`config.mk`:
```
export PLATFORM = asap7
export DESIGN_NAME = adc_dual_scan_sequencer
export DESIGN_NICKNAME = d
export VERILOG_FILES = /design/src/rtl/adc_dual_scan_sequencer.sv
export SDC_FILE = /design/constraint.sdc
export NUM_CORES = 1
export LEC_CHECK = 0
export BUFFER_PORTS_ARGS = -buffer_cell BUFx2_ASAP7_75t_R
export CORE_AREA = 2.5 2.5 22 22.2
export CORNER = TC
export CTS_CLUSTER_DIAMETER = 25
export DETAILED_ROUTE_END_ITERATION = 6
export DIE_AREA = 0 0 24.5 24.7
export PLACE_DENSITY_LB_ADDON = 0.12
export SKIP_CTS_REPAIR_TIMING = 1
export SLEW_MARGIN = 25
export SYNTH_ARGS = -nofsm -noshare
export SYNTH_HDL_FRONTEND = slang
export SYNTH_SLANG_ARGS = --single-unit
export TNS_END_PERCENT = 50
```
`constraint.sdc`:
```
# times in ps, capacitances in fF
create_clock -name clock_clk -period 530 [get_ports clock_clk]
set_clock_uncertainty 15 [all_clocks]
set_input_delay 26.5 -clock clock_clk [delete_from_list [all_inputs] [get_ports clock_clk]]
set_output_delay 26.5 -clock clock_clk [all_outputs]
set_load 3 [all_outputs]
```
`src/rtl/adc_dual_scan_sequencer.sv`:
```
// Autonomous dual-core ADC scan sequencer. Walks a programmable slot table,
// issues one command per slot to the selected core, waits for the matching
// response (or a timeout) and stores the 12-bit sample in a per-slot bank.
module adc_dual_scan_sequencer #(
  parameter  int NUM_SLOTS = 8,
  parameter  int TIMEOUT   = 255,
  localparam int SLOT_W    = $clog2(NUM_SLOTS)
) (
  input  logic              clock_clk,
  input  logic              reset_sink_reset_n,
  input  logic              enable,
  input  logic [SLOT_W-1:0] last_slot,
  input  logic              cfg_wr,
  input  logic [SLOT_W-1:0] cfg_addr,
  input  logic [5:0]        cfg_wdata,
  output logic              cmd1_valid,
  output logic              cmd1_sop,
  output logic              cmd1_eop,
  output logic [4:0]        cmd1_channel,
  input  logic              cmd1_ready,
  output logic              cmd2_valid,
  output logic              cmd2_sop,
  output logic              cmd2_eop,
  output logic [4:0]        cmd2_channel,
  input  logic              cmd2_ready,
  input  logic              rsp1_valid,
  input  logic [4:0]        rsp1_channel,
  input  logic [11:0]       rsp1_data,
  input  logic              rsp2_valid,
  input  logic [4:0]        rsp2_channel,
  input  logic [11:0]       rsp2_data,
  input  logic [SLOT_W-1:0] rd_addr,
  output logic [11:0]       rd_data,
  output logic              rd_fresh,
  output logic              busy,
  output logic              scan_done,
  output logic              err_mismatch,
  output logic              err_timeout,
  input  logic              err_clr
);

  localparam int TMR_W = $clog2(TIMEOUT + 1);

  localparam logic [1:0] S_IDLE  = 2'd0;
  localparam logic [1:0] S_ISSUE = 2'd1;
  localparam logic [1:0] S_WAIT  = 2'd2;
  localparam logic [1:0] S_NEXT  = 2'd3;

  logic [1:0]          state_q, state_d;
  logic [SLOT_W-1:0]   slot_q, slot_d;
  logic [SLOT_W-1:0]   last_q, last_d;
  logic [TMR_W-1:0]    timer_q, timer_d;
  logic [5:0]          tbl_q  [NUM_SLOTS];
  logic [11:0]         bank_q [NUM_SLOTS];
  logic [NUM_SLOTS-1:0] fresh_q;
  logic                err_mm_q, err_to_q;
  logic [11:0]         rd_data_q;
  logic                rd_fresh_q;

  // Current slot decode; entry bit 5 selects core 2.
  logic [5:0]  cur_ent;
  logic        cur_c2;
  logic [4:0]  cur_ch;
  logic        issuing, cmd_fire;
  logic        rsp_v, rsp_ok, rsp_bad, tmo, last_hit, restart;
  logic [4:0]  rsp_ch;
  logic [11:0] rsp_dat;

  assign cur_ent  = tbl_q[slot_q];
  assign cur_c2   = cur_ent[5];
  assign cur_ch   = cur_ent[4:0];
  assign issuing  = (state_q == S_ISSUE);
  assign cmd_fire = issuing && (cur_c2 ? cmd2_ready : cmd1_ready);

  // Only the commanded core's response stream is looked at, and only in WAIT.
  assign rsp_v    = (state_q == S_WAIT) && (cur_c2 ? rsp2_valid : rsp1_valid);
  assign rsp_ch   = cur_c2 ? rsp2_channel : rsp1_channel;
  assign rsp_dat  = cur_c2 ? rsp2_data    : rsp1_data;
  assign rsp_ok   = rsp_v && (rsp_ch == cur_ch);
  assign rsp_bad  = rsp_v && (rsp_ch != cur_ch);
  // A response arriving on the expiry cycle beats the timeout.
  assign tmo      = (state_q == S_WAIT) && !rsp_v && (timer_q == TMR_W'(TIMEOUT - 1));
  assign last_hit = (slot_q == last_slot);
  assign restart  = enable && ((state_q == S_IDLE) || ((state_q == S_NEXT) && last_hit));

  // Command outputs are decoded from registered state; fields zero when idle.
  assign cmd1_valid   = issuing && !cur_c2;
  assign cmd2_valid   = issuing &&  cur_c2;
  assign cmd1_channel = cmd1_valid ? cur_ch : 5'd0;
  assign cmd2_channel = cmd2_valid ? cur_ch : 5'd0;
  assign cmd1_sop     = cmd1_valid && (slot_q == '0);
  assign cmd2_sop     = cmd2_valid && (slot_q == '0);
  assign cmd1_eop     = cmd1_valid && (slot_q == last_q);
  assign cmd2_eop     = cmd2_valid && (slot_q == last_q);

  assign busy         = (state_q != S_IDLE);
  assign scan_done    = (state_q == S_NEXT) && last_hit;
  assign err_mismatch = err_mm_q;
  assign err_timeout  = err_to_q;
  assign rd_data      = rd_data_q;
  assign rd_fresh     = rd_fresh_q;

  // Next-state logic for the scan FSM, slot pointer and WAIT timer.
  always_comb begin
    state_d = state_q;
    slot_d  = slot_q;
    last_d  = last_q;
    timer_d = timer_q;
    case (state_q)
      S_IDLE: if (enable) begin
        state_d = S_ISSUE;
        slot_d  = '0;
        last_d  = last_slot;
      end
      S_ISSUE: if (cmd_fire) begin
        state_d = S_WAIT;
        timer_d = '0;
      end
      S_WAIT: begin
        if (rsp_v || tmo) state_d = S_NEXT;
        else              timer_d = timer_q + TMR_W'(1);
      end
      default: begin
        last_d = last_slot;
        if (!last_hit) begin
          slot_d  = slot_q + SLOT_W'(1);
          state_d = S_ISSUE;
        end else begin
          slot_d  = '0;
          state_d = enable ? S_ISSUE : S_IDLE;
        end
      end
    endcase
  end

  // FSM state registers.
  always_ff @(posedge clock_clk) begin
    if (!reset_sink_reset_n) begin
      state_q <= S_IDLE;
      slot_q  <= '0;
      last_q  <= '0;
      timer_q <= '0;
    end else begin
      state_q <= state_d;
      slot_q  <= slot_d;
      last_q  <= last_d;
      timer_q <= timer_d;
    end
  end

  // Slot table (writable only while idle), result bank and fresh bits.
  always_ff @(posedge clock_clk) begin
    if (!reset_sink_reset_n) begin
      for (int i = 0; i < NUM_SLOTS; i++) begin
        tbl_q[i]  <= '0;
        bank_q[i] <= '0;
      end
      fresh_q <= '0;
    end else begin
      if (cfg_wr && (state_q == S_IDLE)) tbl_q[cfg_addr] <= cfg_wdata;
      if (rsp_ok) bank_q[slot_q] <= rsp_dat;
      if (restart)     fresh_q         <= '0;
      else if (rsp_ok) fresh_q[slot_q] <= 1'b1;
    end
  end

  // Sticky error flags; a set event outranks a simultaneous clear.
  always_ff @(posedge clock_clk) begin
    if (!reset_sink_reset_n) begin
      err_mm_q <= 1'b0;
      err_to_q <= 1'b0;
    end else begin
      if (rsp_bad)      err_mm_q <= 1'b1;
      else if (err_clr) err_mm_q <= 1'b0;
      if (tmo)          err_to_q <= 1'b1;
      else if (err_clr) err_to_q <= 1'b0;
    end
  end

  // Registered readout; a same-cycle store is seen on the following read.
  always_ff @(posedge clock_clk) begin
    if (!reset_sink_reset_n) begin
      rd_data_q  <= '0;
      rd_fresh_q <= 1'b0;
    end else begin
      rd_data_q  <= bank_q[rd_addr];
      rd_fresh_q <= fresh_q[rd_addr];
    end
  end

endmodule

```
==> flow_summary.toml, run 1 <==
[run_status]
status = "finished clean"

[synthesis]
synth_cell_types = 35
yosys.area_share.adder = 0
synth_xor_area_frac = 0.01086
synth_seq_cells = 186
synth_largest_area_cell = "DFFHQNx1"
yosys.area_share.simple = 0.2985
synth_compound_area_frac = 0.2247
synth_comb_area_leader = "simple AND/OR/NAND/NOR gates"
synth_nets = 1288
syn-cell-area_um2 = 149.1
avgSynthCellArea_um2 = 0.1212
synth_top_area_frac = 0.3639
ys_top_cells_by_area = "DFFHQNx1 (36%), AO21x1 (6.7%), OA211x2 (6.2%)"
seq_area_frac_synth = 0.3639
async_reset_ff_frac = 0
syn_inst = 1230
yosys_warnings = 1
ys.flop_type = "DFFHQNx1"

[finish]
area_growth_pct = 11.31
layout_common_cells = "DFFHQNx1 (185), BUFx2 (179), INVx1 (140)"
drive_gt1_frac = 0.3750
final_common_cell = "DFFHQNx1"
fin_area_um2 = 165.9
n_fill_cell = 1971
fin_util = 0.4390
antenna_cells = 0
finalNetCount = 1405

[floorplan]
core_area_um2 = 377.9
start_util = 0.3944
num_io_pins = 91
die_x_um = 24.50
die-area_um2 = 605.2
num_rows = 72
die_height_um = 24.70

[pwr]
sw_frac_of_total = 0.2668
seq_power_share = 0.440
p_total_uw = 977.9
p_per_area_nw_per_um2 = 5894
p_clk_frac = 0.405
p_int_uw = 716.8
p_sw_uw = 260.9
p_leak_uw = 0.1621
combPwrFrac = 0.155
ir_worst_vdd_v = 0.003297

[placement]
place_congestion = 0.5564
placed_area_um2 = 152.9
dp_hpwl_mm = 2.633
portBuffers = 90

[setup_path]
crit_type = "reg2reg"
required_ps = 588
cp_max_fo = 42
crit_path_end = "bank_q[3][6]"
worstReg2RegEnd = "bank_q[3][6]"
cp-start-kind = "flop"
setup.worst_path.end_class = "flop"
rrSetupSlack_ps = 25
cp.arrival_ps = 563
reg2reg_depth = 10

[run]
drv_cap = 0

[sta]
finalCriticalPeriod_ps = 504.6
tightest_slew_ps = 199.0
setup_viol = 0
finalHoldViolCount = 0
max_clock_freq_ghz = 1.982
holdWs_ps = 5.978
slew_headroom = 0.3782
post-route-period-util = 0.9520
final.setup.tns_ps = 0
slew_violations = 0
rsz0062_at_grt = "no"

[cts]
clock-sinks = 186
tritoncts = "built"
path_clk_slew_ps = 19
cts-buffers-inserted = 17
clock-root-buffer = "BUFx4"
clkLatencyLatePin_ps = 89
htreeDepth = 4
clk_path_buf_depth = 2

[drt]
wirelength_mm = 4.008
via_per_inst = 7.588
wl_m3_mm = 1.963
drt-wirelength-per-cell_um = 2.665
drt-m2-wl_mm = 1.637
antenna_left = 0
drtIter0Drc = 293
dr.pass1.iters = 4
vias = 11412
wl_m4_um = 288
drc = 0

[global_routing]
globalRoute.totalOverflow = 0
grt_pass1_wl_mm = 5.719
first_global_vias = 9794
grt_max_degree = 65
grt.total_usage = 0.07608

[hold_path]
hp-class = "in2reg"
## kinds of logic after synthesis
family / after synthesis
compound gates: 315
xor+xnor: 10
buf+inv: 243
flops: 186
simple gates: 476
## cell usage after synthesis, types with 4 or more instances
library cell  number
AND2x2            88
AND3x1            94
AND4x1            10
AND5x1            72
AO21x1           115
AO21x2            52
AO22x1             4
AO22x2            20
AOI21x1           15
BUFx2             62
BUFx3             19
BUFx4f             7
BUFx6f            14
DFFHQNx1         186
INVx1            141
NAND2x1           76
NOR2x1            73
OA211x2           79
OA21x2            18
OR3x1             37
OR4x1             18
XNOR2x2            5
XOR2x2             4
## cell type report
class	instances	area, µm²	share of cell area
multi-input cells	801	79.61	0.4798
flip-flops and latches	186	54.25	0.3270
repair buffers	200	15.18	0.09148
inverters	141	6.182	0.03726
clock buffers	25	5.613	0.03383
well taps	144	4.199	0.02531
clock inverters	7	0.8748	0.005273
## metrics by stage
stage / setup slack [ps] / cells
global route: 17.27 / 1504
CTS: 36.02 / 1414
floorplan: 134.2 / 1230
global placement: 39.83 / 1382
detailed placement: 36.30 / 1382
finish: 25.43 / 1504
## sequential cells by signal, summed over array words and instances (netlist names), named ones only
| signal | cells |
|---|---|
| bank_q | 96 |
| tbl_q | 48 |
| rd_data | 12 |
| fresh_q | 8 |
| timer_q | 8 |
| last_q | 3 |
| slot_q | 3 |
| state_q | 2 |
| err_mismatch | 1 |
| err_timeout | 1 |
| rd_fresh | 1 |
## worst min-delay path by stage
stage                  from           to  cells after the start
2_1_floorplan  cfg_wdata[0]  tbl_q[0][0]                      1
3_3_place_gp     fresh_q[1]   fresh_q[1]                      1
3_5_place_dp     fresh_q[5]   fresh_q[5]                      1
4_1_cts             err_clr  err_timeout                      3
5_1_grt              enable         flop                      5
6_report             enable         flop                      5
## critical path, stage by stage, from the launching register on
cell and delay (ps):
DFFHQNx1 89, AND2x4 39, OA211x2 40, AOI21x1 40, BUFx3 41, AND3x1 28
AO21x2 21, XNOR2x1 27, BUFx3 52, AND5x1 55, AO21x2 18
## metal layers
layer | GRT usage | share of wire | up-vias
M7 | 0 | 0 | -
M6 | 0 | 0 | 0
M5 | 0.02099 | 0.030 | 0
M4 | 0.02410 | 0.072 | 73
M3 | 0.1510 | 0.49 | 503
M2 | 0.1733 | 0.41 | 6308
M1 | - | - | 4528
## power groups by stage
stage	registers, µW	clock network, µW	logic, µW
2_1_floorplan	445	0	118
3_3_place_gp	446	0	139
3_5_place_dp	446	0	138
4_1_cts	431	399	139
5_1_grt	430	412	158
6_report	430	396	151
Note: power is estimated with default switching activity, not from simulation.
==> run 2: changes to the inputs <==
--- a/config.mk
+++ b/config.mk
@@ -5,12 +5,13 @@
 export SDC_FILE = /design/constraint.sdc
 export NUM_CORES = 1
 export LEC_CHECK = 0
+export ABC_AREA = 1
 export BUFFER_PORTS_ARGS = -buffer_cell BUFx2_ASAP7_75t_R
-export CORE_AREA = 2.5 2.5 22 22.2
+export CORE_AREA = 2.5 2.5 22.5 22.7
 export CORNER = TC
 export CTS_CLUSTER_DIAMETER = 25
 export DETAILED_ROUTE_END_ITERATION = 6
-export DIE_AREA = 0 0 24.5 24.7
+export DIE_AREA = 0 0 25 25.2
 export PLACE_DENSITY_LB_ADDON = 0.12
 export SKIP_CTS_REPAIR_TIMING = 1
 export SLEW_MARGIN = 25
==> flow_summary.toml, run 2 <==
[placement]
placed_area_um2 = 163.9
dp_cells = 1473
dp_hpwl_mm = 2.635
place_congestion = 0.5423
portBuffers = 90

[setup_path]
rrSetupSlack_ps = 4
crit_type = "reg2reg"
cp-start-kind = "flop"
cp.arrival_ps = 589
worst_path_largest_cell_delay_ps = 68
cp_max_fo = 32
cp_top_family = "simple AND/OR/NAND/NOR gates"
slowest_stage = "DFFHQNx1"
path_buf_inv = 4
setup.worst_path.end_class = "flop"
required_ps = 594
cp_common_cell = "NAND2x1"
path_cells = "BUFx10, NOR2x2, INVx1, AOI21x1, NAND2x1, BUFx6f, AND3x1, OAI21x1, NAND2x1, NOR2x1, NAND3x1, NOR2x2, BUFx24, NAND3x1, NAND2x1"

[synthesis]
synth_largest_area_cell = "DFFHQNx1"
ys.flop_type = "DFFHQNx1"
synth_nets = 1345
ys_top_cells_by_area = "DFFHQNx1 (35%), NAND2x1 (12%), NAND3x1 (10%)"
synth_cell_types = 30
synth_top_area_frac = 0.3456
avgSynthCellArea_um2 = 0.1219
synth_seq_cells = 186
async_reset_ff_frac = 0
syn-cell-area_um2 = 156.9
yosys_warnings = 1
seq_area_frac_synth = 0.3456
ys_top_cells_by_count = "NAND2x1 (217), INVx1 (207), DFFHQNx1 (186), AO21x1 (156), NAND3x1 (100)"
syn_inst = 1287
synth.most_common_cell = "NAND2x1"

[drt]
via_per_inst = 6.846
drc = 0
drtIter0Drc = 144
wirelength_mm = 3.798
antenna_left = 0
dr.pass1.iters = 4
drt-wirelength-per-cell_um = 2.416
vias = 10762

[floorplan]
die-area_um2 = 630.0
num_io_pins = 91
core_area_um2 = 398.1
start_util = 0.3942
die_x_um = 25
die_height_um = 25.20
num_rows = 74

[finish]
area_growth_pct = 13.81
n_fill_cell = 2099
finalNetCount = 1469
drive_gt1_frac = 0.2247
fin_util = 0.4486
layout_common_cells = "NAND2x1 (217), INVx1 (204), DFFHQNx1 (186)"
top_register = "bank_q"
antenna_cells = 0
largest_reg_flops = 96
layoutNonFillerInstCount = 1572
fin_area_um2 = 178.6
final_common_cell = "NAND2x1"

[run_status]
status = "finished clean"

[global_routing]
grt_pass1_wl_mm = 5.491
grt_max_degree = 64
globalRoute.totalOverflow = 0
first_global_vias = 9705
grt.total_usage = 0.07026

[sta]
slew_headroom = 0.2818
setup_viol = 0
final.setup.tns_ps = 0
finalCriticalPeriod_ps = 525.6
max_clock_freq_ghz = 1.903
finalHoldViolCount = 0
slew_violations = 0
holdWs_ps = 5.540
post-route-period-util = 0.9916
tightest_slew_ps = 229.8

[cts]
clkLatencyLatePin_ps = 89
path_clk_slew_ps = 19
clock-sinks = 186
tritoncts = "built"
clk_path_buf_depth = 2
cts-buffers-inserted = 17
clock-root-buffer = "BUFx4"
htreeDepth = 4

[hold_path]
hp-class = "in2reg"

[pwr]
ir_worst_vdd_v = 0.002473
p_int_uw = 763.3
p_clk_frac = 0.347
seq_power_share = 0.400
combPwrFrac = 0.253
p_sw_uw = 359.6
p_per_area_nw_per_um2 = 6288
p_leak_uw = 0.1577
sw_frac_of_total = 0.3202

[run]
drv_cap = 0
==> run 2: changes by cell type after synthesis, moves of 52 or more <==
cell,change
AND2x2,-71
NAND2x1,+141
INVx1,+66
OA211x2,-76
NAND3x1,+100
AND3x1,-55
AND5x1,-71
AO21x2,-52
==> run 2: kinds of logic (layout without fill, tap and decap cells) <==
logic type,after synthesis,after routing,share of synthesized area
compound gates,318,318,0.2113
flops,186,186,0.3456
xor+xnor,13,13,0.01329
simple gates,476,476,0.3249
buf+inv,294,431,0.1050
==> run 2: path summary, 6_finish.rpt <==
path	start	endpoint	depth (start not counted)
min	cfg_addr[2]	tbl_q[1][2]	5
min reg2reg	fresh_q[4]	fresh_q[4]	1
max reg2reg	flop	bank_q[4][6]	15
max	flop	bank_q[4][6]	15
==> run 2: final cells by class <==
class,count,area (µm²),share of cell area
Multi-Input combinational cell,807,88.70,0.4967
Timing Repair Buffer,188,15.21,0.08514
Clock buffer,26,5.511,0.03086
Clock inverter,6,1.268,0.007102
Sequential cell,186,54.24,0.3037
Tap cell,148,4.316,0.02416
Inverter,211,9.360,0.05241
==> run 2: power by group through the flow <==
stage          clock network [µW]  registers (µW)  logic (µW)
6_report                      390             449         284
5_1_grt                       407             449         298
4_1_cts                       395             449         265
3_5_place_dp                    0             464         265
3_3_place_gp                    0             465         265
2_1_floorplan                   0             463         220
==> run 2: through the flow <==
stage | worst slack [ps] | total power (µW)
2_1_floorplan | 84.37 | 682.1
3_3_place_gp | 21.26 | 729.5
3_5_place_dp | 14.26 | 729.0
4_1_cts | 8.730 | 1109
5_1_grt | -15.91 | 1154
6_report | 4.443 | 1123
==> run 2: layer usage <==
metal / track usage / vias up / routed length (µm)
M1: - / 4337 / -
M2: 0.1542 / 5912 / 1535
M3: 0.1436 / 395 / 1908
M4: 0.01940 / 118 / 200
M5: 0.02374 / 0 / 154
M6: 0 / 0 / 0
M7: 0 / - / 0
==> run 2: tightest hold or removal path, stage by stage <==
cell and delay, ps:
BUFx2 13, BUFx2 17, INVx1 11, AND3x1 29, AO22x1 26
